The PDK used here is ASAP7 with modified .lib files: the timing, capacitance and power values were changed, while the .lef, .gds and wire RC files are unchanged. All results below are for the modified .lib, and differ from what the original PDK gives.

File: src/rtl/jtoutrun_lineint_pkg.sv
// Shared register map, CTRL bit positions and the legacy 64/128/192 reset defaults
// for the raster line-interrupt controller.
package jtoutrun_lineint_pkg;

  localparam int REG_LINE    = 0;
  localparam int REG_CTRL    = 1;
  localparam int CTRL_EN     = 0;
  localparam int CTRL_LATCH  = 1;
  localparam int CTRL_REPEAT = 2;
  localparam int CTRL_STEP   = 8;

  // STATUS sits right after the last channel's LINE/CTRL pair
  function automatic int status_addr(input int ch);
    return 2 * ch;
  endfunction

  function automatic logic [15:0] default_line(input int idx, input int vw);
    return 16'(((idx + 1) * 64) % (1 << vw));
  endfunction

  function automatic logic default_en(input int idx);
    return idx < 3;
  endfunction

endpackage

File: src/rtl/jtoutrun_lineint_ch.sv
// One compare channel: LINE/CTRL registers, working compare line with repeat
// stepping, and its pending bit (pulse or latched).
module jtoutrun_lineint_ch
  import jtoutrun_lineint_pkg::*;
#(
  parameter int             VW   = 9,
  parameter logic [VW-1:0]  VMAX = 9'd261,
  parameter int             IDX  = 0
) (
  input  logic          clk,
  input  logic          rstn,
  input  logic          line_ev,
  input  logic          frame_ev,
  input  logic [VW-1:0] vdump,
  input  logic          we_line,
  input  logic          we_ctrl,
  input  logic          clr,
  input  logic [15:0]   wdata,
  input  logic [15:0]   wmask,
  output logic [VW-1:0] line,
  output logic [15:0]   ctrl,
  output logic          pend
);

  localparam logic [VW-1:0] DEF_LINE = VW'(default_line(IDX, VW));

  logic          en, latch, rep;
  logic [7:0]    step;
  logic [VW-1:0] cur;
  logic [VW-1:0] line_nx;
  logic [VW:0]   sum;
  logic          hit, en_nx, pend_nx;

  always_comb begin
    line_nx = (line & ~wmask[VW-1:0]) | (wdata[VW-1:0] & wmask[VW-1:0]);
    en_nx   = (we_ctrl && wmask[CTRL_EN]) ? wdata[CTRL_EN] : en;
    hit     = line_ev && en && (vdump == cur);
    sum     = {1'b0, cur} + (VW+1)'(step);
    // pulse clear, then W1C, then a fresh match wins; disabling overrides all
    pend_nx = pend;
    if (line_ev && !latch) pend_nx = 1'b0;
    if (clr)               pend_nx = 1'b0;
    if (hit)               pend_nx = 1'b1;
    if (!en_nx)            pend_nx = 1'b0;
  end

  always_ff @(posedge clk or negedge rstn) begin
    if (!rstn) begin
      line  <= DEF_LINE;
      cur   <= DEF_LINE;
      en    <= default_en(IDX);
      latch <= 1'b0;
      rep   <= 1'b0;
      step  <= 8'd0;
      pend  <= 1'b0;
    end else begin
      pend <= pend_nx;
      en   <= en_nx;
      if (we_ctrl && wmask[0]) begin
        latch <= wdata[CTRL_LATCH];
        rep   <= wdata[CTRL_REPEAT];
      end
      if (we_ctrl && wmask[8]) step <= wdata[CTRL_STEP +: 8];
      // a LINE write beats the frame reload, which beats the repeat step
      if (we_line) begin
        line <= line_nx;
        cur  <= line_nx;
      end else if (frame_ev) begin
        cur <= line;
      end else if (hit && rep) begin
        cur <= (sum > {1'b0, VMAX}) ? line : sum[VW-1:0];
      end
    end
  end

  assign ctrl = {step, 5'd0, rep, latch, en};

  logic unused_wdat;
  assign unused_wdat = ^{wdata, wmask};

endmodule

File: src/rtl/jtoutrun_lineint.sv
// Programmable raster line-interrupt controller: hs/LVBL edge detection, CPU register
// window, CH compare channels and the registered active-low interrupt request.
module jtoutrun_lineint
  import jtoutrun_lineint_pkg::*;
#(
  parameter int            CH   = 4,
  parameter int            VW   = 9,
  parameter logic [VW-1:0] VMAX = 9'd261,
  parameter int            AW   = $clog2(2*CH+1)
) (
  input  logic          clk,
  input  logic          rstn,
  input  logic          pxl_cen,
  input  logic          hs,
  input  logic          LVBL,
  input  logic [VW-1:0] vdump,
  input  logic          cs,
  input  logic [AW-1:0] addr,
  input  logic [15:0]   cpu_dout,
  input  logic [1:0]    dswn,
  output logic [15:0]   cpu_din,
  output logic          line_intn,
  output logic [CH-1:0] pend
);

  logic          hs_l, lvbl_l;
  logic          line_ev, frame_ev, wr, rd;
  logic [15:0]   wmask, rdata;
  logic [CH-1:0] we_line, we_ctrl, clr;
  logic [VW-1:0] line_q [CH];
  logic [15:0]   ctrl_q [CH];

  assign line_ev  = pxl_cen & hs & ~hs_l;
  assign frame_ev = pxl_cen & ~LVBL & lvbl_l;
  assign wr       = cs & ~&dswn;
  assign rd       = cs & &dswn;
  assign wmask    = {{8{~dswn[1]}}, {8{~dswn[0]}}};

  always_comb begin
    we_line = '0;
    we_ctrl = '0;
    clr     = '0;
    rdata   = '0;
    for (int i = 0; i < CH; i++) begin
      if (int'(addr) == 2*i + REG_LINE) begin
        we_line[i] = wr;
        rdata      = 16'(line_q[i]);
      end
      if (int'(addr) == 2*i + REG_CTRL) begin
        we_ctrl[i] = wr;
        rdata      = ctrl_q[i];
      end
    end
    if (int'(addr) == status_addr(CH)) begin
      clr   = cpu_dout[CH-1:0] & wmask[CH-1:0] & {CH{wr}};
      rdata = 16'(pend);
    end
  end

  always_ff @(posedge clk or negedge rstn) begin
    if (!rstn) begin
      hs_l      <= 1'b0;
      lvbl_l    <= 1'b0;
      cpu_din   <= 16'd0;
      line_intn <= 1'b1;
    end else begin
      if (pxl_cen) begin
        hs_l   <= hs;
        lvbl_l <= LVBL;
      end
      if (rd) cpu_din <= rdata;
      line_intn <= ~|pend;
    end
  end

  for (genvar g = 0; g < CH; g++) begin : g_ch
    jtoutrun_lineint_ch #(
      .VW   (VW),
      .VMAX (VMAX),
      .IDX  (g)
    ) u_ch (
      .clk      (clk),
      .rstn     (rstn),
      .line_ev  (line_ev),
      .frame_ev (frame_ev),
      .vdump    (vdump),
      .we_line  (we_line[g]),
      .we_ctrl  (we_ctrl[g]),
      .clr      (clr[g]),
      .wdata    (cpu_dout),
      .wmask    (wmask),
      .line     (line_q[g]),
      .ctrl     (ctrl_q[g]),
      .pend     (pend[g])
    );
  end

endmodule

File: config.mk
export PLATFORM = asap7
export DESIGN_NAME = jtoutrun_lineint
export DESIGN_NICKNAME = d
export VERILOG_FILES = /design/src/rtl/jtoutrun_lineint_pkg.sv /design/src/rtl/jtoutrun_lineint_ch.sv /design/src/rtl/jtoutrun_lineint.sv
export SDC_FILE = /design/constraint.sdc
export NUM_CORES = 1
export LEC_CHECK = 0
export ABC_AREA = 1
export BUFFER_PORTS_ARGS = -buffer_cell BUFx2_ASAP7_75t_R
export CORE_MARGIN = 2.5
export CORE_UTILIZATION = 56
export CORNER = WC
export DETAILED_ROUTE_END_ITERATION = 12
export PLACE_DENSITY = 0.76
export SLEW_MARGIN = 40
export SYNTH_ARGS = -nofsm -noshare
export SYNTH_HDL_FRONTEND = slang
export SYNTH_HIERARCHICAL = 1
export SYNTH_MINIMUM_KEEP_SIZE = 0
export SYNTH_SLANG_ARGS = --single-unit
export WC_NLDM_LIB_FILES = /design/modified/asap7sc7p5t_AO_RVT_SS_nldm_211120.lib /design/modified/asap7sc7p5t_INVBUF_RVT_SS_nldm_220122.lib /design/modified/asap7sc7p5t_OA_RVT_SS_nldm_211120.lib /design/modified/asap7sc7p5t_SIMPLE_RVT_SS_nldm_211120.lib /design/modified/asap7sc7p5t_SEQ_RVT_SS_nldm_220123.lib
File: constraint.sdc
# times in ps, capacitances in fF
create_clock -name clk -period 940 [get_ports clk]
set_input_delay 94 -clock clk [delete_from_list [all_inputs] [get_ports clk]]
set_output_delay 94 -clock clk [all_outputs]
set_load 3 [all_outputs]
File: asap7_excerpts/config.mk
# From asap7/config.mk (excerpt)
# The design's config.mk overrides what is set with ?=.
export DONT_USE_CELLS          = *x1p*_ASAP7* *xp*_ASAP7*
export DONT_USE_CELLS          += SDF* ICG*
export MIN_ROUTING_LAYER       ?= M2
export MIN_CLK_ROUTING_LAYER   ?= M4
export MAX_ROUTING_LAYER       ?= M7
File: asap7_excerpts/tech.lef
# From asap7/lef/asap7_tech_1x_201209.lef (excerpt)
LAYER M2
  TYPE ROUTING ;
  DIRECTION HORIZONTAL ;
  WIDTH 0.018 ;
  PITCH 0.045 0.036 ;
END M2
LAYER M3
  TYPE ROUTING ;
  DIRECTION VERTICAL ;
  PITCH 0.036 ;
  WIDTH 0.018 ;
END M3
LAYER M4
  TYPE ROUTING ;
  DIRECTION HORIZONTAL ;
  PITCH 0.048 ;
  WIDTH 0.024 ;
END M4
LAYER M5
  TYPE ROUTING ;
  DIRECTION VERTICAL ;
  PITCH 0.048 ;
  WIDTH 0.024 ;
END M5
LAYER M6
  TYPE ROUTING ;
  DIRECTION HORIZONTAL ;
  PITCH 0.064 ;
  WIDTH 0.032 ;
END M6
LAYER M7
  TYPE ROUTING ;
  DIRECTION VERTICAL ;
  PITCH 0.064 ;
  WIDTH 0.032 ;
  TYPE ROUTING ;
  DIRECTION VERTICAL ;
END M7
# From asap7/lef/asap7sc7p5t_28_R_1x_220121a.lef (excerpt)
SITE asap7sc7p5t
  CLASS CORE ;
  SIZE 0.054 BY 0.270 ;
END asap7sc7p5t
File: asap7_excerpts/setRC.tcl
# From asap7/setRC.tcl (excerpt)
# Resistance in kohm and capacitance in fF, per um of wire. Final timing uses extracted values instead.
set_layer_rc -layer M2 -resistance 4.62311E-02 -capacitance 1.84542E-01
set_layer_rc -layer M3 -resistance 3.63251E-02 -capacitance 1.53955E-01
set_layer_rc -layer M4 -resistance 2.03083E-02 -capacitance 1.89434E-01
set_layer_rc -layer M5 -resistance 1.93005E-02 -capacitance 1.71593E-01
set_layer_rc -layer M6 -resistance 1.18619E-02 -capacitance 1.76146E-01
set_layer_rc -layer M7 -resistance 1.25311E-02 -capacitance 1.47030E-01
set_wire_rc -signal -resistance 3.23151E-02 -capacitance 1.73323E-01
set_wire_rc -clock -resistance 5.13971E-02 -capacitance 1.44549E-01
File: asap7_excerpts/modified/cells.lib
/* Modified .lib (not the original ASAP7 values) */
/* Excerpt of the modified library that the flow read. It holds, for a selection of cell families,
   the type with the most total area after synthesis (run 1). Some cells of the worst setup path
   after layout (run 1) are included. Some of that path's arcs have their delay table, with only the
   index points near the path's slews and loads. The other tables are samples, cut to their first
   index points. Units and nominal conditions, the same in each file, are given once. Everything
   else is left out. */
/* /design/modified/asap7sc7p5t_AO_RVT_SS_nldm_211120.lib (modified) */
library (asap7sc7p5t_AO_RVT_SS_nldm_211120) {
  delay_model : table_lookup;
  capacitive_load_unit (1,ff);
  leakage_power_unit : "1pW";
  time_unit : "1ps";
  voltage_unit : "1V";
  nom_voltage : 0.63;
  lu_table_template (delay_template_7x7_x1) {
    variable_1 : input_net_transition;
    variable_2 : total_output_net_capacitance;
  }
  cell (AOI21x1_ASAP7_75t_R) {
    area : 0.11664;
    leakage_power () {
      value : 1844.95;
    }
    pin (Y) {
      direction : output;
      function : "(!A1 * !B) + (!A2 * !B)";
      timing () {
        related_pin : "A1";
        timing_sense : negative_unate;
        timing_type : combinational;
        cell_rise (delay_template_7x7_x1) {
          index_1 ("5, 10, 20");
          index_2 ("0.36, 0.72, 1.44");
          values ( \
            "10.84, 13.0524, 17.3122", \
            "11.9101, 14.1386, 18.46", \
            "13.9351, 16.2724, 20.6166" \
          );
        }
      }
    }
    pin (A1) {
      direction : input;
      capacitance : 1.19416;
    }
    pin (A2) {
      direction : input;
      capacitance : 1.02701;
    }
    pin (B) {
      direction : input;
      capacitance : 1.23697;
    }
  }
}
/* /design/modified/asap7sc7p5t_INVBUF_RVT_SS_nldm_220122.lib (modified) */
library (asap7sc7p5t_INVBUF_RVT_SS_nldm_211120) {
  lu_table_template (delay_template_7x7_x1) {
    variable_1 : input_net_transition;
    variable_2 : total_output_net_capacitance;
  }
  cell (BUFx2_ASAP7_75t_R) {
    area : 0.0729;
    leakage_power () {
      value : 2451.67;
    }
    pin (Y) {
      direction : output;
      function : "A";
      timing () {
        related_pin : "A";
        timing_sense : positive_unate;
        timing_type : combinational;
        cell_rise (delay_template_7x7_x1) {
          index_1 ("5, 10, 20");
          index_2 ("1.44, 2.88, 5.76");
          values ( \
            "16.8409, 20.4963, 27.1621", \
            "18.1499, 21.8217, 28.4189", \
            "20.6289, 24.2676, 30.9395" \
          );
        }
      }
    }
    pin (A) {
      direction : input;
      capacitance : 0.552085;
    }
  }
  cell (INVx1_ASAP7_75t_R) {
    area : 0.04374;
    leakage_power () {
      value : 954.663;
    }
    pin (Y) {
      direction : output;
      function : "!A";
      timing () {
        related_pin : "A";
        timing_sense : negative_unate;
        timing_type : combinational;
        cell_rise (delay_template_7x7_x1) {
          index_1 ("40, 80");
          index_2 ("2.88, 5.76, 11.52, 23.04");
          values ( \
            "38.013, 57.0072, 94.7778, 170.34", \
            "51.4217, 72.6547, 110.543, 185.867" \
          );
        }
      }
    }
    pin (A) {
      direction : input;
      capacitance : 0.735033;
    }
  }
}
/* /design/modified/asap7sc7p5t_OA_RVT_SS_nldm_211120.lib (modified) */
library (asap7sc7p5t_OA_RVT_SS_nldm_211120) {
  lu_table_template (delay_template_7x7_x1) {
    variable_1 : input_net_transition;
    variable_2 : total_output_net_capacitance;
  }
  cell (OAI21x1_ASAP7_75t_R) {
    area : 0.11664;
    leakage_power () {
      value : 3417.49;
    }
    pin (Y) {
      direction : output;
      function : "(!A1 * !A2) + (!B)";
      timing () {
        related_pin : "A1";
        timing_sense : negative_unate;
        timing_type : combinational;
        cell_rise (delay_template_7x7_x1) {
          index_1 ("5, 10, 20");
          index_2 ("0.72, 1.44, 2.88");
          values ( \
            "16.9256, 22.1629, 32.4768", \
            "18.5056, 23.7181, 34.1061", \
            "21.8942, 27.1198, 37.5268" \
          );
        }
      }
    }
    pin (A1) {
      direction : input;
      capacitance : 1.05909;
    }
    pin (A2) {
      direction : input;
      capacitance : 0.900598;
    }
    pin (B) {
      direction : input;
      capacitance : 1.20259;
    }
  }
}
/* /design/modified/asap7sc7p5t_SIMPLE_RVT_SS_nldm_211120.lib (modified) */
library (asap7sc7p5t_SIMPLE_RVT_SS_nldm_211120) {
  lu_table_template (delay_template_7x7_x1) {
    variable_1 : input_net_transition;
    variable_2 : total_output_net_capacitance;
  }
  power_lut_template (power_template_7x7_x1) {
    variable_1 : input_transition_time;
    variable_2 : total_output_net_capacitance;
  }
  cell (AND3x1_ASAP7_75t_R) {
    area : 0.08748;
    leakage_power () {
      value : 1553.03;
    }
    pin (Y) {
      direction : output;
      function : "(A * B * C)";
    }
    pin (A) {
      direction : input;
      capacitance : 0.570615;
    }
    pin (B) {
      direction : input;
      capacitance : 0.531578;
    }
    pin (C) {
      direction : input;
      capacitance : 0.530757;
    }
  }
  cell (AND3x4_ASAP7_75t_R) {
    area : 0.20412;
    pin (Y) {
      direction : output;
      function : "(A * B * C)";
      timing () {
        related_pin : "A";
        timing_sense : positive_unate;
        timing_type : combinational;
        cell_fall (delay_template_7x7_x1) {
          index_1 ("10, 20, 40");
          index_2 ("5.76, 11.52");
          values ( \
            "25.3117, 30.4435", \
            "27.3541, 32.489", \
            "31.808, 36.8748" \
          );
        }
      }
    }
    pin (A) {
      direction : input;
      capacitance : 0.966837;
    }
    pin (B) {
      direction : input;
      capacitance : 0.923146;
    }
    pin (C) {
      direction : input;
      capacitance : 0.956281;
    }
  }
  cell (FAx1_ASAP7_75t_R) {
    area : 0.20412;
    leakage_power () {
      value : 5115.84;
    }
    pin (CON) {
      direction : output;
      function : "(!A * !B) + (!A * !CI) + (!B * !CI)";
    }
    pin (SN) {
      direction : output;
      function : "(A * B * !CI) + (A * !B * CI) + (!A * B * CI) + (!A * !B * !CI)";
      timing () {
        related_pin : "A";
        timing_sense : non_unate;
        timing_type : combinational;
        cell_fall (delay_template_7x7_x1) {
          index_1 ("80, 160");
          index_2 ("2.88, 5.76");
          values ( \
            "130.359, 210.103", \
            "147.262, 227.329" \
          );
        }
      }
    }
    pin (A) {
      direction : input;
      capacitance : 2.3708;
    }
    pin (B) {
      direction : input;
      capacitance : 2.59408;
    }
    pin (CI) {
      direction : input;
      capacitance : 1.9685;
    }
  }
  cell (NAND2x1_ASAP7_75t_R) {
    area : 0.08748;
    leakage_power () {
      value : 1142.29;
    }
    pin (Y) {
      direction : output;
      function : "(!A) + (!B)";
      timing () {
        related_pin : "B";
        timing_sense : negative_unate;
        timing_type : combinational;
        cell_rise (delay_template_7x7_x1) {
          index_1 ("20, 40");
          index_2 ("0.72, 1.44, 2.88");
          values ( \
            "11.7572, 14.9542, 21.3508", \
            "15.4807, 19.6898, 26.2791" \
          );
        }
      }
      internal_power () {
        related_pin : "B";
        rise_power (power_template_7x7_x1) {
          index_1 ("5, 10");
          index_2 ("0.72, 1.44");
          values ( \
            "0.133157, 0.137322", \
            "0.127688, 0.132904" \
          );
        }
      }
    }
    pin (A) {
      direction : input;
      capacitance : 1.29486;
    }
    pin (B) {
      direction : input;
      capacitance : 1.29422;
    }
  }
  cell (NOR2x1_ASAP7_75t_R) {
    area : 0.08748;
    leakage_power () {
      value : 1541.88;
    }
    pin (Y) {
      direction : output;
      function : "(!A * !B)";
      timing () {
        related_pin : "B";
        timing_sense : negative_unate;
        timing_type : combinational;
        cell_rise (delay_template_7x7_x1) {
          index_1 ("10, 20, 40");
          index_2 ("0.72, 1.44");
          values ( \
            "8.36727, 11.3226", \
            "10.2386, 13.1732", \
            "12.7058, 16.6544" \
          );
        }
      }
      internal_power () {
        related_pin : "B";
        rise_power (power_template_7x7_x1) {
          index_1 ("5, 10, 20");
          index_2 ("0.72, 1.44");
          values ( \
            "0.243526, 0.24707", \
            "0.236996, 0.241248", \
            "0.231729, 0.235188" \
          );
        }
      }
    }
    pin (A) {
      direction : input;
      capacitance : 1.25987;
    }
    pin (B) {
      direction : input;
      capacitance : 1.28058;
    }
  }
  cell (OR2x2_ASAP7_75t_R) {
    area : 0.08748;
    leakage_power () {
      value : 3562.23;
    }
    pin (Y) {
      direction : output;
      function : "(A) + (B)";
      timing () {
        related_pin : "A";
        timing_sense : positive_unate;
        timing_type : combinational;
        cell_rise (delay_template_7x7_x1) {
          index_1 ("5, 10");
          index_2 ("1.44, 2.88, 5.76");
          values ( \
            "27.2998, 32.8529, 42.9034", \
            "29.2705, 34.8183, 44.9005" \
          );
        }
      }
    }
    pin (A) {
      direction : input;
      capacitance : 0.468304;
    }
    pin (B) {
      direction : input;
      capacitance : 0.481953;
    }
  }
  cell (TIEHIx1_ASAP7_75t_R) {
    area : 0.04374;
    leakage_power () {
      value : 1.56864;
    }
    pin (H) {
      direction : output;
      function : "1";
    }
  }
  cell (XOR2x2_ASAP7_75t_R) {
    area : 0.16038;
    leakage_power () {
      value : 4706.89;
    }
    pin (Y) {
      direction : output;
      function : "(A * !B) + (!A * B)";
      timing () {
        related_pin : "A";
        timing_sense : positive_unate;
        timing_type : combinational;
        when : "!B";
        cell_rise (delay_template_7x7_x1) {
          index_1 ("5, 10, 20");
          index_2 ("1.44, 2.88, 5.76");
          values ( \
            "24.9454, 29.5561, 37.5005", \
            "26.0453, 30.6462, 38.5849", \
            "27.9401, 32.5409, 40.4668" \
          );
        }
      }
    }
    pin (A) {
      direction : input;
      capacitance : 0.821837;
    }
    pin (B) {
      direction : input;
      capacitance : 0.874121;
    }
  }
}
/* /design/modified/asap7sc7p5t_SEQ_RVT_SS_nldm_220123.lib (modified) */
library (asap7sc7p5t_SEQ_RVT_SS_nldm_220123) {
  lu_table_template (delay_template_7x7) {
    variable_1 : input_net_transition;
    variable_2 : total_output_net_capacitance;
  }
  power_lut_template (passive_power_template_7x1) {
    variable_1 : input_transition_time;
  }
  cell (DFFASRHQNx1_ASAP7_75t_R) {
    area : 0.37908;
    leakage_power () {
      value : 6246.85;
    }
    pin (QN) {
      direction : output;
      function : "IQN";
      timing () {
        related_pin : "CLK";
        timing_sense : non_unate;
        timing_type : rising_edge;
        cell_fall (delay_template_7x7) {
          index_1 ("10, 20");
          index_2 ("2.88, 5.76");
          values ( \
            "93.06, 111.132", \
            "96.301, 114.381" \
          );
        }
      }
    }
    pin (CLK) {
      direction : input;
      capacitance : 0.442662;
      internal_power () {
        when : "(!D * !RESETN * !SETN * !QN)";
        rise_power (passive_power_template_7x1) {
          index_1 ("5, 10, 20");
          values ( \
            "0.320525, 0.318151, 0.314391" \
          );
        }
      }
    }
    pin (D) {
      direction : input;
      capacitance : 0.538367;
    }
    pin (RESETN) {
      direction : input;
      capacitance : 0.718106;
    }
    pin (SETN) {
      direction : input;
      capacitance : 1.04694;
    }
    ff (IQN,IQNN) {
      clear : "!SETN";
      clocked_on : "CLK";
      next_state : "!D";
      preset : "!RESETN";
    }
  }
}
Results with the modified .lib:
## Cells and area after synthesis (run 1), for the excerpt's cell types

Instances and area:

| library cell | number | total area (um^2) |
|---|---|---|
| DFFASRHQNx1 | 139 | 52.692 |
| NOR2x1 | 224 | 19.596 |
| NAND2x1 | 185 | 16.184 |
| AND3x1 | 137 | 11.985 |
| AOI21x1 | 82 | 9.564 |
| INVx1 | 208 | 9.098 |
| XOR2x2 | 40 | 6.415 |
| BUFx2 | 56 | 4.082 |
| OAI21x1 | 32 | 3.732 |
| AND3x4 | 4 | 0.816 |
| FAx1 | 4 | 0.816 |
| OR2x2 | 4 | 0.350 |
| TIEHIx1 | 5 | 0.219 |
| types not in the excerpt (25) | 412 | 46.525 |
| total | 1,532 | 182.075 |

## Worst setup path after layout (run 1), arc by arc

With extracted wires. A load is pins plus wire; the timer also models wire resistance, so a delay can differ from the table's value at that load.

| start of the path | value |
|---|---|
| path type | reg2reg |
| launch clock arrival | 86.2 ps |

Arc by arc:

| library cell | timing arc | edge in and out | input wire delay (ps) | input slew (ps) | fanout | load (fF) | arc delay (ps) |
|---|---|---|---|---|---|---|---|
| DFFASRHQNx1 | CLK -> QN | rise -> fall | 0.0 | 17.1 | 3 | 4.08 | 102.6 |
| INVx1 | A -> Y | fall -> rise | 0.1 | 65.3 | 3 | 5.97 | 67.7 |
| FAx1 | A -> SN | rise -> fall | 1.5 | 101.3 | 2 | 3.40 | 147.6 |
| NOR2x1 | A -> Y | fall -> rise | 0.5 | 149.3 | 1 | 1.67 | 26.3 |
| NOR3x1 | B -> Y | rise -> fall | 0.1 | 33.1 | 2 | 2.10 | 19.5 |
| NAND2x1 | B -> Y | fall -> rise | 0.2 | 23.4 | 1 | 1.28 | 15.0 |
| NOR2x1 | A -> Y | rise -> fall | 0.1 | 20.4 | 1 | 1.14 | 12.2 |
| AND3x4 | A -> Y | fall -> fall | 0.1 | 12.6 | 8 | 10.44 | 29.2 |
| NOR2x2 | B -> Y | fall -> rise | 1.6 | 24.8 | 9 | 10.49 | 28.7 |
| NOR2x1 | B -> Y | rise -> fall | 1.8 | 53.5 | 1 | 1.72 | 19.0 |
| NOR3x1 | A -> Y | fall -> rise | 0.1 | 19.2 | 1 | 1.36 | 13.4 |
| NOR2x1 | B -> Y | rise -> fall | 0.1 | 24.9 | 1 | 1.36 | 12.6 |
| NOR2x1 | B -> Y | fall -> rise | 0.1 | 14.2 | 1 | 0.74 | 9.2 |

| end of the path | value |
|---|---|
| data arrival time | 595.5 ps |
| required time | 995.8 ps |
| setup slack | 400.3 ps |

Results with the modified .lib:
==> results of run 1 <==
report_power, final:
| part | internal [mW] | switching, mW | total, mW |
|---|---|---|---|
| combinational | 0.259 | 0.342 | 0.602 |
| sequential | 0.254 | 0.0698 | 0.325 |
| clock | 0.0809 | 0.0650 | 0.146 |
| total | 0.594 | 0.477 | 1.07 |
placed cells by master, fill, tap and decap left out, types with 12 or more instances in the layout:
cell / n
AOI21x1: 82
DFFASRHQNx1: 139
XOR2x1: 12
NOR3x1: 13
INVx1: 206
TIEHIx1: 139
OAI21x1: 32
NOR2x1: 224
NAND2x1: 185
TIELOx1: 20
XOR2x2: 40
AND3x1: 137
OA211x2: 28
OA21x2: 26
AND2x2: 91
BUFx2: 61
BUFx10: 20
AO21x1: 93
NOR2x2: 31
routing by layer:
layer / up-vias / global-route usage
M1: 4922 / -
M2: 7299 / 0.236
M3: 1036 / 0.185
M4: 69 / 0.0292
M5: 2 / 0.0168
M6: 0 / 0.00172
M7: - / 0
metrics by stage:
step / utilization / power [mW] / instances / hold slack [ps]
after floorplan: - / 0.905 / 1682 / 56.3
after global placement: 0.583 / 0.916 / 1776 / 80.8
after detailed placement: 0.584 / 0.922 / 1778 / 80.8
after CTS: 0.599 / 1.07 / 1810 / 27.6
after global routing: 0.605 / 1.10 / 1819 / 11.8
final: 0.605 / 1.07 / 1819 / 17.0
flip-flops by register name (all words and copies together), names as in the netlist, 4 cells and up:
register         flops
g_ch.u_ch/cur       36
g_ch.u_ch/line      36
g_ch.u_ch/step      32
cpu_din             16
g_ch.u_ch/en         4
g_ch.u_ch/latch      4
g_ch.u_ch/pend       4
g_ch.u_ch/rep        4
worst max-delay path: stages (launching register included):
cell	delay, ps
DFFASRHQNx1	103
INVx1	68
FAx1	148
NOR2x1	26
NOR3x1	19
NAND2x1	15
NOR2x1	12
AND3x4	29
NOR2x2	29
NOR2x1	19
NOR3x1	13
NOR2x1	13
NOR2x1	9
worst min-delay path by stage:
stage,from,end,cells past startpoint
after floorplan,rstn,g_ch[0].u_ch/cur[6]$_DFFE_PN1P_,0
after global placement,cpu_din[11]$_DFFE_PN0P_,cpu_din[11]$_DFFE_PN0P_,2
after detailed placement,cpu_din[1]$_DFFE_PN0P_,cpu_din[1]$_DFFE_PN0P_,2
after CTS,LVBL,lvbl_l$_DFFE_PN0P_,2
after global routing,rstn,g_ch[2].u_ch/step[4]$_DFFE_PN0P_,2
final,rstn,g_ch[2].u_ch/step[4]$_DFFE_PN0P_,2
logic make-up after synthesis:
group	Yosys count
other	9
AND/OR/NAND/NOR	726
flip-flops	139
AO/OA/AOI/OAI	283
buffers and inverters	315
adder cells (fa/ha/maj)	4
XOR/XNOR	56
area by class of cell:
class                      instances  area [um2]  share of cell area
multi-input combinational       1069         109               0.562
sequential                       139        52.7               0.272
inverter                         215        9.70              0.0500
timing repair buffer              73        7.03              0.0362
tie                              159        6.95              0.0358
tap                              132        3.85              0.0198
clock buffer                      18        3.54              0.0183
clock inverter                    14        1.21             0.00624
==> metrics.md, run 1 <==
| Metric | Value |
|---|---|
| Status | `completed` |
| Via count | `13300` |
| Syn Inst Count | `1532` |
| Max-slew violation count | `0` |
| CTS Buf Count | `17` |
| Post-CTS Hold Buffers | `0` |
| Crit end category | `flip-flop` |
| Startpoint types | `flip-flop` |
| CP endpoint | `g_ch[1].u_ch/cur[2]$_DFFE_PN0P_` |
| Total track usage | `0.0962` |
| Adder-Cell Fraction of Synth Area | `0.00448` |
| Synth Flop Type | `DFFASRHQNx1` |
| Die Area | `530 um2` |
| Top post-synthesis cells by count | `NOR2x1 (224), INVx1 (208), NAND2x1 (185)` |
| Max layer used | `M6` |
| Largest cells by area after synthesis | `DFFASRHQNx1 (29%), NOR2x1 (11%), NAND2x1 (8.9%), AND3x1 (6.6%), AOI21x1 (5.3%)` |
| Post-synth ARST share | `1.00` |
| Initial Util | `0.568` |
| Vias per inst | `7.33` |
| Register area share after synthesis | `0.289` |
| RSZ-0062 raised after global routing | `no` |
| Flops & latches, synth | `139` |
| FF-to-FF End | `g_ch[1].u_ch/cur[2]$_DFFE_PN0P_` |
| Nets | `1715` |
| Worst EP required | `996 ps` |
| Finished Cell Area | `194 um2` |
| Critical Path AT | `596 ps` |
| Final antenna diode count | `0` |
| Worst reg-to-reg path cell count | `12` |
| Dpl hpwl | `3260 um` |
| CTS HTree Levels | `4` |
| Vias in the first global route | `11500` |
| DRT antenna net count | `0` |
| Worst reg-to-reg setup slack | `400 ps` |
| Hold WC Path Type | `in -> async` |
| Fmax | `1850 MHz` |
| Crit-path max FO | `9` |
| Clk buf depth | `2` |
| PD cells | `5530 nW/um2` |
| M2 WL | `1550 um` |
| TritonCTS clock tree | `built` |
| FP Rows | `66` |
| Gp weighted congestion | `0.594` |
| Final worst slack | `400 ps` |
| Die W | `23.0 um` |
| Maximum vdd drop | `1.63 mV` |
| Simple-gate area share of the yosys netlist | `0.376` |
| Reg2reg start | `g_ch[1].u_ch/step[1]$_DFFE_PN0P_` |
| Final period utilization | `0.574` |
| Clock Skew | `7.38 ps` |
| Post-synth top area cell | `DFFASRHQNx1` |
| Routed len/inst | `2.35 um` |
| Area growth syn-to-layout | `6.55%` |
| Mapped cell area | `182 um2` |
| Largest family of logic cells by synthesized area | `simple AND/OR/NAND/NOR gates` |
| Core Area | `320 um2` |
| Synth top area share | `0.289` |
| Xor and xnor fraction of the mapped netlist area | `0.0503` |
| Most frequent cell after synthesis | `NOR2x1` |
| M4 routed WL | `640 um` |
| First-pass GRT wire length | `6450 um` |
| Setup CP Type | `reg -> reg` |
| Root buffer cell | `BUFx4` |
| Setup-failing EPs final | `0` |
| Worst Tran Pin Value | `178 ps` |
| GRT Residual Overflow | `0` |
| M3 WL | `2000 um` |
| Initial DRC Count | `228` |
| Leak Pwr | `2420 nW` |
| Setup slack at placement | `353 ps` |
| # fillers | `1755` |
| Worst skew pair latency | `89 ps` |
| Total routed wirelength | `4280 um` |
| Post-synth cell types | `38` |
| Port Buf Inserts | `57` |
| Syn avg cell area | `0.119 um2` |
| # clock sinks | `139` |
| Yosys Warn Count | `36` |
| Buffer count from post-CTS setup fixing | `0` |
| Placed Area | `187 um2` |
| Resized Gates After CTS | `0` |
| Die height | `23.0 um` |
| Crit path from | `g_ch[1].u_ch/step[1]$_DFFE_PN0P_` |
| Setup TNS | `0 ps` |
| Max_cap viols | `0` |
| Max transition margin | `0.442` |
| I/O pin count | `58` |
| Share of cells above drive strength 1 | `0.211` |
| Compound-Gate Fraction of Synth Area | `0.168` |
| DR DRC count | `0` |
| First-pass DRT Iterations | `4` |
| Largest net degree at the start of global routing | `85` |
| Worst-path clk slew | `17 ps` |
| Period minus WS final | `540 ps` |
| Final Hold Fails | `0` |
Power figures use the tool's default switching activity.
==> run 2: changes to the inputs <==
ABC_AREA = 0   (was 1)
PLACE_DENSITY = 0.79   (was 0.76)
clock period = 470 ps   (was 940 ps; I/O delays follow)
Results with the modified .lib:
==> run 2 against run 1 <==
Against the previous run: the flow now finishes with violations (setup timing); critical endpoint is now g_ch[3].u_ch/cur[0]$_DFFE_PN0P_; critical path depth is 1 lower; fmax is 3.9% lower; die area is 7.7% lower; core utilization is 8.4 points higher; synthesized cell count is 16% lower.
==> metrics.md, run 2 <==
| Metric | Value |
|---|---|
| Status | `complete, but fails checks (was completed)` |
| Failing checks | `setup timing` |
| Gp weighted congestion | `0.618 (was 0.594)` |
| Buf/Inv on CP | `2 (was 1)` |
| Crit end category | `flip-flop (unchanged)` |
| GRT M4 Usage | `0.0419 (was 0.0292)` |
| Worst reg-to-reg setup slack | `-91 ps (was 400 ps)` |
| Post-synth top area cell | `DFFASRHQNx1 (unchanged)` |
| Crit-path max FO | `5 (was 9)` |
| Routed len/inst | `2.58 um (was 2.35 um)` |
| Die W | `22.1 um (was 23.0 um)` |
| FP Rows | `62 (was 66)` |
| GRT Residual Overflow | `0 (unchanged)` |
| CP endpoint | `g_ch[3].u_ch/cur[0]$_DFFE_PN0P_ (was g_ch[1].u_ch/cur[2]$_DFFE_PN0P_)` |
| Final antenna diode count | `0 (unchanged)` |
| TritonCTS clock tree | `built (unchanged)` |
| Adder-Cell Fraction of Synth Area | `0.0146 (was 0.00448)` |
| Startpoint types | `flip-flop (unchanged)` |
| Largest regs | `g_ch.u_ch/cur: 36 flops, g_ch.u_ch/line: 36 flops, g_ch.u_ch/step: 32 flops (unchanged)` |
| Flops & latches, synth | `139 (unchanged)` |
| Core Util, Final | `0.690 (was 0.605)` |
| Max_cap viols | `0 (unchanged)` |
| Final Hold Fails | `0 (unchanged)` |
| Area growth syn-to-layout | `20.0% (was 6.55%)` |
| First-pass GRT wire length | `6900 um (was 6450 um)` |
| Worst skew pair latency | `90 ps (was 89 ps)` |
| Setup-failing EPs final | `36 (was 0)` |
| Compound-Gate Fraction of Synth Area | `0.292 (was 0.168)` |
| Port Buf Inserts | `57 (unchanged)` |
| RSZ-0062 raised after global routing | `yes (was no)` |
| Max-slew violation count | `0 (unchanged)` |
| Yosys Warn Count | `36 (unchanged)` |
| Nets | `1719 (was 1715)` |
| Worst reg-to-reg path cell count | `11 (was 12)` |
| Via count | `14300 (was 13300)` |
| CTS HTree Levels | `4 (unchanged)` |
| FF-to-FF End | `g_ch[3].u_ch/cur[0]$_DFFE_PN0P_ (was g_ch[1].u_ch/cur[2]$_DFFE_PN0P_)` |
| Xor and xnor fraction of the mapped netlist area | `0.0635 (was 0.0503)` |
| DR DRC count | `0 (unchanged)` |
| Top cell by count, worst path | `AO221x1 (was NOR2x1)` |
| Commonest non-fill, non-tap cell in the layout | `BUFx2 (was NOR2x1)` |
| Crit path cell chain | `INVx2 -> FAx1 -> OAI21x1 -> AO221x1 -> NAND2x1 -> XNOR2x2 -> OR5x1 -> BUFx3 -> AO21x1 -> OA211x2 -> AO221x1 (was INVx1 -> FAx1 -> NOR2x1 -> NOR3x1 -> NAND2x1 -> NOR2x1 -> AND3x4 -> NOR2x2 -> NOR2x1 -> NOR3x1 -> NOR2x1 -> NOR2x1)` |
| Maximum vdd drop | `5.58 mV (was 1.63 mV)` |
| Most frequent cell after synthesis | `AO21x1 (was NOR2x1)` |
| Max incr delay on CP | `83 ps (was 148 ps)` |
| I/O pin count | `58 (unchanged)` |
| Placed Area | `189 um2 (was 187 um2)` |
| Die Area | `490 um2 (was 530 um2)` |
| Vias in the first global route | `12600 (was 11500)` |
| CP top delay family | `compound AO/OA/AOI/OAI gates (was simple AND/OR/NAND/NOR gates)` |
| Post-synth cell types | `53 (was 38)` |
| Largest cells by area after synthesis | `DFFASRHQNx1 (32%), AO21x1 (9.2%), NOR2x1 (4.7%), AND3x1 (4.5%), INVx1 (4.2%) (was DFFASRHQNx1 (29%), NOR2x1 (11%), NAND2x1 (8.9%), AND3x1 (6.6%), AOI21x1 (5.3%))` |
| Setup CP Type | `reg -> reg (unchanged)` |
| Clock Skew | `9.22 ps (was 7.38 ps)` |
| Synth Flop Type | `DFFASRHQNx1 (unchanged)` |
| Worst EP required | `547 ps (was 996 ps)` |
| Reg2reg start | `g_ch[3].u_ch/step[1]$_DFFE_PN0P_ (was g_ch[1].u_ch/step[1]$_DFFE_PN0P_)` |
| M4 routed WL | `801 um (was 640 um)` |
| Die height | `22.1 um (was 23.0 um)` |
| Clk buf depth | `2 (unchanged)` |
| Largest net degree at the start of global routing | `83 (was 85)` |
| Register area share after synthesis | `0.321 (was 0.289)` |
| Hold Slack | `3.11 ps (was 17.0 ps)` |
| Hold WC Path Type | `in -> async (unchanged)` |
| Top post-synthesis cells by count | `AO21x1 (172), INVx1 (157), DFFASRHQNx1 (139) (was NOR2x1 (224), INVx1 (208), NAND2x1 (185))` |
| Crit path from | `g_ch[3].u_ch/step[1]$_DFFE_PN0P_ (was g_ch[1].u_ch/step[1]$_DFFE_PN0P_)` |
| Vias per inst | `7.88 (was 7.33)` |
| Initial Util | `0.575 (was 0.568)` |
| First-pass DRT Iterations | `4 (unchanged)` |
| Critical Path AT | `638 ps (was 596 ps)` |
| Simple-gate area share of the yosys netlist | `0.200 (was 0.376)` |
| Final period utilization | `1.19 (was 0.574)` |
| Largest family of logic cells by synthesized area | `compound AO/OA/AOI/OAI gates (was simple AND/OR/NAND/NOR gates)` |
| Dpl hpwl | `3580 um (was 3260 um)` |
| Worst Tran Pin Value | `157 ps (was 178 ps)` |
| Final Total Pwr | `2.25 mW (was 1.07 mW)` |
| Syn avg cell area | `0.128 um2 (was 0.119 um2)` |
| CTS Buf Count | `17 (unchanged)` |
| Root buffer cell | `BUFx4 (unchanged)` |
| Top Usage Layer GRT | `M3 (was M2)` |
| Grt M3 use | `0.243 (was 0.185)` |
| Period minus WS final | `561 ps (was 540 ps)` |
| Synth top area share | `0.321 (was 0.289)` |
| DRT antenna net count | `0 (unchanged)` |
| Leak Pwr | `2680 nW (was 2420 nW)` |
| Total track usage | `0.113 (was 0.0962)` |
| Finished Cell Area | `197 um2 (was 194 um2)` |
| M3 WL | `2370 um (was 2000 um)` |
| Worst-path clk slew | `18 ps (was 17 ps)` |
| # clock sinks | `139 (unchanged)` |
| Post-synth ARST share | `1.00 (unchanged)` |
| Total routed wirelength | `4680 um (was 4280 um)` |
| Initial DRC Count | `446 (was 228)` |
| Slowest cell on the critical path | `DFFASRHQNx1 (was FAx1)` |
| Max transition margin | `0.508 (was 0.442)` |
| Fmax | `1780 MHz (was 1850 MHz)` |
| Share of cells above drive strength 1 | `0.376 (was 0.211)` |
| Mapped cell area | `164 um2 (was 182 um2)` |
| Final worst slack | `-91.4 ps (was 400 ps)` |
| Commonest non-fill, non-tap cells in the layout | `BUFx2 (282), AO21x1 (172), INVx1 (149), DFFASRHQNx1 (139), TIEHIx1 (139) (was NOR2x1 (224), INVx1 (206), NAND2x1 (185), DFFASRHQNx1 (139), TIEHIx1 (139))` |
| Grt M2 use | `0.235 (was 0.236)` |
| Core Area | `286 um2 (was 320 um2)` |
| M2 WL | `1350 um (was 1550 um)` |
| Crit. path cell count | `11 (was 12)` |
| Syn Inst Count | `1283 (was 1532)` |
| PD cells | `11400 nW/um2 (was 5530 nW/um2)` |
[run 2: worst register-to-register path, stage by stage (launching register included)]
cell and delay, ps:
DFFASRHQNx1 83, INVx2 26, FAx1 52, OAI21x1 39, AO221x1 54, NAND2x1 18, XNOR2x2 43, OR5x1 72
BUFx3 27, AO21x1 31, OA211x2 62, AO221x1 44
[run 2: what timing repair did]
action                     CTS  global route
hold endpoints to repair    44             2
resized for setup           21             5
pin swaps                   39            23
setup buffers               16             7
hold buffers                 9             2
setup endpoints to repair   36            36
[run 2: through the flow]
step           std cells  setup slack, ps  TNS [ps]
2_1_floorplan       1433            -86.8     -1991
3_3_place_gp        1746            -78.6     -1988
3_5_place_dp        1748            -85.6     -2211
4_1_cts             1804            -81.4     -2083
5_1_grt             1815            -97.5     -2718
6_report            1815            -91.4     -2309
[run 2: logic make-up after synthesis]
| group | Yosys count |
|---|---|
| AO/OA/AOI/OAI | 416 |
| AND/OR/NAND/NOR | 355 |
| buffers and inverters | 283 |
| flip-flops | 139 |
| XOR/XNOR | 65 |
| adder cells (fa/ha/maj) | 16 |
| other | 9 |
[run 2: cell type report]
type	count	area [um2]
multi-input combinational	852	93.8
tie	159	6.95
tap	124	3.62
clock buffer	18	3.54
clock inverter	14	1.22
inverter	170	7.81
sequential	139	52.7
timing repair buffer	339	27.4
fill	1501	88.6
[run 2: worst min-delay path by stage]
stage | slack (ps) | to | depth (start not counted)
floorplan | 9 | g_ch[0].u_ch/cur[6]$_DFFE_PN1P_ | 0
global placement | 75 | hs_l$_DFFE_PN0P_ | 2
detailed placement | 51 | g_ch[3].u_ch/line[7]$_DFFE_PN0P_ | 1
CTS | 0.2 | g_ch[3].u_ch/step[1]$_DFFE_PN0P_ | 3
global route | 0.02 | g_ch[1].u_ch/step[4]$_DFFE_PN0P_ | 3
finish | 3 | g_ch[3].u_ch/step[7]$_DFFE_PN0P_ | 4
[run 2: per-layer routing]
layer  vias up  share of wire
M3        1327           0.51
M5           8          0.031
M7           -              0
M4         172           0.17
M1        5073              -
M2        7714           0.29
M6           0         0.0036
[run 2: power by group]
| part | switching, mW | leakage (nW) | internal (mW) |
|---|---|---|---|
| registers | 0.0799 | 506 | 0.529 |
| clock network | 0.134 | 121 | 0.162 |
| logic | 0.598 | 2060 | 0.743 |
| total | 0.812 | 2680 | 1.43 |
==> run 3: changes to the inputs <==
SYNTH_HIERARCHICAL = default   (was 1)
SYNTH_MINIMUM_KEEP_SIZE = default   (was 0)
Results with the modified .lib:
==> run 3 against run 2 <==
Against the previous run: die area shrank 8.4%; sequential power shrank 1%; cell area shrank 8.1%; power shrank 2.5%; synthesized cell count shrank 18%; worst setup slack lost 100 ps; critical path depth grew 3; combinational power is essentially flat; the run still ends with setup timing unresolved; largest cell class unchanged; sequential share of layout area grew 2.4 points.
==> metrics.md, run 3 <==
| Metric | Value |
|---|---|
| PD cells | `12100 nW/um2 (was 11400 nW/um2)` |
| TritonCTS clock tree | `built (unchanged)` |
| Finished Cell Area | `181 um2 (was 197 um2)` |
| Nets | `1511 (was 1719)` |
| Largest net degree at the start of global routing | `32 (was 83)` |
| Port Buf Inserts | `57 (unchanged)` |
| Post-synth cell types | `46 (was 53)` |
| Buf/Inv on CP | `3 (was 2)` |
| Final period utilization | `1.41 (was 1.19)` |
| Worst Tran Pin Value | `186 ps (was 157 ps)` |
| DRT antenna net count | `0 (unchanged)` |
| Period minus WS final | `664 ps (was 561 ps)` |
| Fmax | `1510 MHz (was 1780 MHz)` |
| First-pass DRT Iterations | `4 (unchanged)` |
| Crit path cell chain | `INVx2 -> FAx1 -> INVx1 -> FAx1 -> MAJx2 -> MAJx2 -> AOI211x1 -> OA211x2 -> OR4x1 -> OA31x2 -> BUFx6f -> NAND2x1 -> OA211x2 -> OA21x2 (was INVx2 -> FAx1 -> OAI21x1 -> AO221x1 -> NAND2x1 -> XNOR2x2 -> OR5x1 -> BUFx3 -> AO21x1 -> OA211x2 -> AO221x1)` |
| Max_cap viols | `0 (unchanged)` |
| Critical Path AT | `717 ps (was 638 ps)` |
| Clock Skew | `7.75 ps (was 9.22 ps)` |
| Largest regs | `g_ch.u_ch.cur: 36 flops, g_ch.u_ch.line: 36 flops, g_ch.u_ch.step: 32 flops (was g_ch.u_ch/cur: 36 flops, g_ch.u_ch/line: 36 flops, g_ch.u_ch/step: 32 flops)` |
| Maximum vdd drop | `6.60 mV (was 5.58 mV)` |
| Post-Layout Cell Count | `1598 (was 1815)` |
| Startpoint types | `flip-flop (unchanged)` |
| CTS HTree Levels | `4 (unchanged)` |
| First-pass GRT wire length | `6180 um (was 6900 um)` |
| Vias per inst | `7.92 (was 7.88)` |
| Hold Slack | `5.60 ps (was 3.11 ps)` |
| RSZ-0062 raised after global routing | `yes (unchanged)` |
| GRT Residual Overflow | `0 (unchanged)` |
| Via count | `12700 (was 14300)` |
| Yosys Warn Count | `1 (was 36)` |
| Top post-synthesis cells by count | `DFFASRHQNx1 (139), INVx1 (108), AO21x1 (91) (was AO21x1 (172), INVx1 (157), DFFASRHQNx1 (139))` |
| Vias in the first global route | `10900 (was 12600)` |
| Synth top area share | `0.359 (was 0.321)` |
| Total track usage | `0.108 (was 0.113)` |
| CP top delay family | `compound AO/OA/AOI/OAI gates (unchanged)` |
| Worst-path clk slew | `17 ps (was 18 ps)` |
| Failing checks | `setup timing (unchanged)` |
| Leak Pwr | `2660 nW (was 2680 nW)` |
| DR DRC count | `0 (unchanged)` |
| Die height | `21.2 um (was 22.1 um)` |
| Hold WC Path Type | `in -> reg (was in -> async)` |
| Core Area | `256 um2 (was 286 um2)` |
| Mapped cell area | `147 um2 (was 164 um2)` |
| Final Hold Fails | `0 (unchanged)` |
| Initial Util | `0.572 (was 0.575)` |
| Die Area | `449 um2 (was 490 um2)` |
| Max-slew violation count | `0 (unchanged)` |
| Final worst slack | `-194 ps (was -91.4 ps)` |
| Post-synth top area cell | `DFFASRHQNx1 (unchanged)` |
| # fillers | `1294 (was 1501)` |
| Setup slack at placement | `-197 ps (was -85.6 ps)` |
| Most frequent cell after synthesis | `DFFASRHQNx1 (was AO21x1)` |
| Root buffer cell | `BUFx4 (unchanged)` |
| Setup CP Type | `reg -> reg (unchanged)` |
| Commonest non-fill, non-tap cells in the layout | `BUFx2 (277), DFFASRHQNx1 (139), TIEHIx1 (139), INVx1 (100), AO21x1 (91) (was BUFx2 (282), AO21x1 (172), INVx1 (149), DFFASRHQNx1 (139), TIEHIx1 (139))` |
| Setup-failing EPs final | `36 (unchanged)` |
| Crit-path max FO | `11 (was 5)` |
| Synth Flop Type | `DFFASRHQNx1 (unchanged)` |
| Crit end category | `flip-flop (unchanged)` |
| Dpl hpwl | `3340 um (was 3580 um)` |
| Routed len/inst | `2.60 um (was 2.58 um)` |
| Max incr delay on CP | `83 ps (about the same)` |
| Final antenna diode count | `0 (unchanged)` |
| Placed Area | `173 um2 (was 189 um2)` |
| Die W | `21.2 um (was 22.1 um)` |
| Worst skew pair latency | `87 ps (was 90 ps)` |
| Core Util, Final | `0.706 (was 0.690)` |
| Share of cells above drive strength 1 | `0.470 (was 0.376)` |
| Status | `complete, but fails checks (unchanged)` |
| Final Total Pwr | `2.19 mW (was 2.25 mW)` |
| Syn avg cell area | `0.139 um2 (was 0.128 um2)` |
| Worst EP required | `523 ps (was 547 ps)` |
| Total routed wirelength | `4160 um (was 4680 um)` |
| # clock sinks | `139 (unchanged)` |
| Register area share after synthesis | `0.359 (was 0.321)` |
| CTS Buf Count | `17 (unchanged)` |
| Clk buf depth | `2 (unchanged)` |
| Gp weighted congestion | `0.622 (was 0.618)` |
| Placed Cells incl. Taps | `1532 (was 1748)` |
| Flops & latches, synth | `139 (unchanged)` |
| Area growth syn-to-layout | `23.5% (was 20.0%)` |
| Slowest cell on the critical path | `DFFASRHQNx1 (unchanged)` |
| Max transition margin | `0.420 (was 0.508)` |
| Syn Inst Count | `1055 (was 1283)` |
| I/O pin count | `58 (unchanged)` |
| FP Rows | `59 (was 62)` |
| Initial DRC Count | `379 (was 446)` |
| Setup TNS | `-4922 ps (was -2309 ps)` |
| Largest cells by area after synthesis | `DFFASRHQNx1 (36%), XNOR2x2 (7.2%), AO21x1 (5.4%), OA21x2 (4.9%), NAND2x1 (4.1%) (was DFFASRHQNx1 (32%), AO21x1 (9.2%), NOR2x1 (4.7%), AND3x1 (4.5%), INVx1 (4.2%))` |
| Post-synth ARST share | `1.00 (unchanged)` |
| Commonest non-fill, non-tap cell in the layout | `BUFx2 (unchanged)` |
## run 3: cell count changes after synthesis, moves of 14 or more
cell	change
INVx1	-49
AO22x1	-25
NAND2x1	+19
XNOR2x2	+31
AO21x1	-81
OA21x2	+27
OA211x2	+35
AND3x1	-64
XOR2x2	-14
BUFx2	-24
AO221x1	-16
AOI21x1	+18
NOR2x1	-50
## run 3: final cells by class
class,instances,area [um2],area share
inverters,108,4.88,0.0270
clock inverters,13,1.05,0.00580
tie cells,139,6.08,0.0336
well taps,118,3.44,0.0190
flip-flops and latches,139,52.7,0.291
multi-input cells,733,83.3,0.460
clock buffers,18,3.44,0.0190
repair buffers,330,26.2,0.145
## run 3: worst paths after layout
check,depth (start not counted),slack [ps],startpoint,endpoint
min in group asynchronous,4,8,rstn,g_ch[0].u_ch.cur[6]$_DFFE_PN1P_
max in group asynchronous,6,331,rstn,g_ch[2].u_ch.latch$_DFFE_PN0P_
min,3,6,LVBL,lvbl_l$_DFFE_PN0P_
min reg2reg,1,76,cpu_din[15]$_DFFE_PN0P_,cpu_din[15]$_DFFE_PN0P_
max,14,-194,g_ch[0].u_ch.cur[1]$_DFFE_PN0P_,g_ch[0].u_ch.cur[0]$_DFFE_PN0P_
max reg2reg,14,-194,g_ch[0].u_ch.cur[1]$_DFFE_PN0P_,g_ch[0].u_ch.cur[0]$_DFFE_PN0P_
## run 3: worst min-delay path: stages
cell	delay [ps]
BUFx2	16
BUFx2	20
AO21x1	26
## run 3: cell families (layout without fill, tap and decap cells)
logic type,after synthesis,count (layout),synth area share
flops,139,139,0.359
compound gates,353,353,0.280
fa+ha+maj,28,28,0.0280
xor+xnor,83,83,0.0909
buf+inv,182,469,0.0730
other cells,1,139,0.000298
simple gates,269,269,0.169
## run 3: timing repair
| item | 4_1_cts | 5_1_grt |
|---|---|---|
| hold buffers | 13 | 3 |
| setup endpoints to repair | 36 | 36 |
| pin swaps | 41 | 25 |
| endpoints found under the hold margin | 71 | 3 |
| cloned | 1 | 0 |
| gates resized for setup | 19 | 4 |
| setup buffers | 13 | 7 |
## run 3: power by group
part	total (mW)	internal [mW]	switching (mW)	leakage [nW]
Combinational	1.31	0.769	0.537	1990
Sequential	0.604	0.539	0.0648	557
Clock	0.279	0.154	0.125	114
Total	2.19	1.46	0.727	2660
## run 3: per-layer routing
| layer | vias to the layer above | GRT usage | routed length, um |
|---|---|---|---|
| M4 | 109 | 0.0308 | 647 |
| M2 | 6947 | 0.231 | 1220 |
| M6 | 0 | 0 | 0 |
| M5 | 0 | 0.0239 | 115 |
| M7 | - | 0 | 0 |
| M1 | 4402 | - | - |
| M3 | 1202 | 0.237 | 2170 |
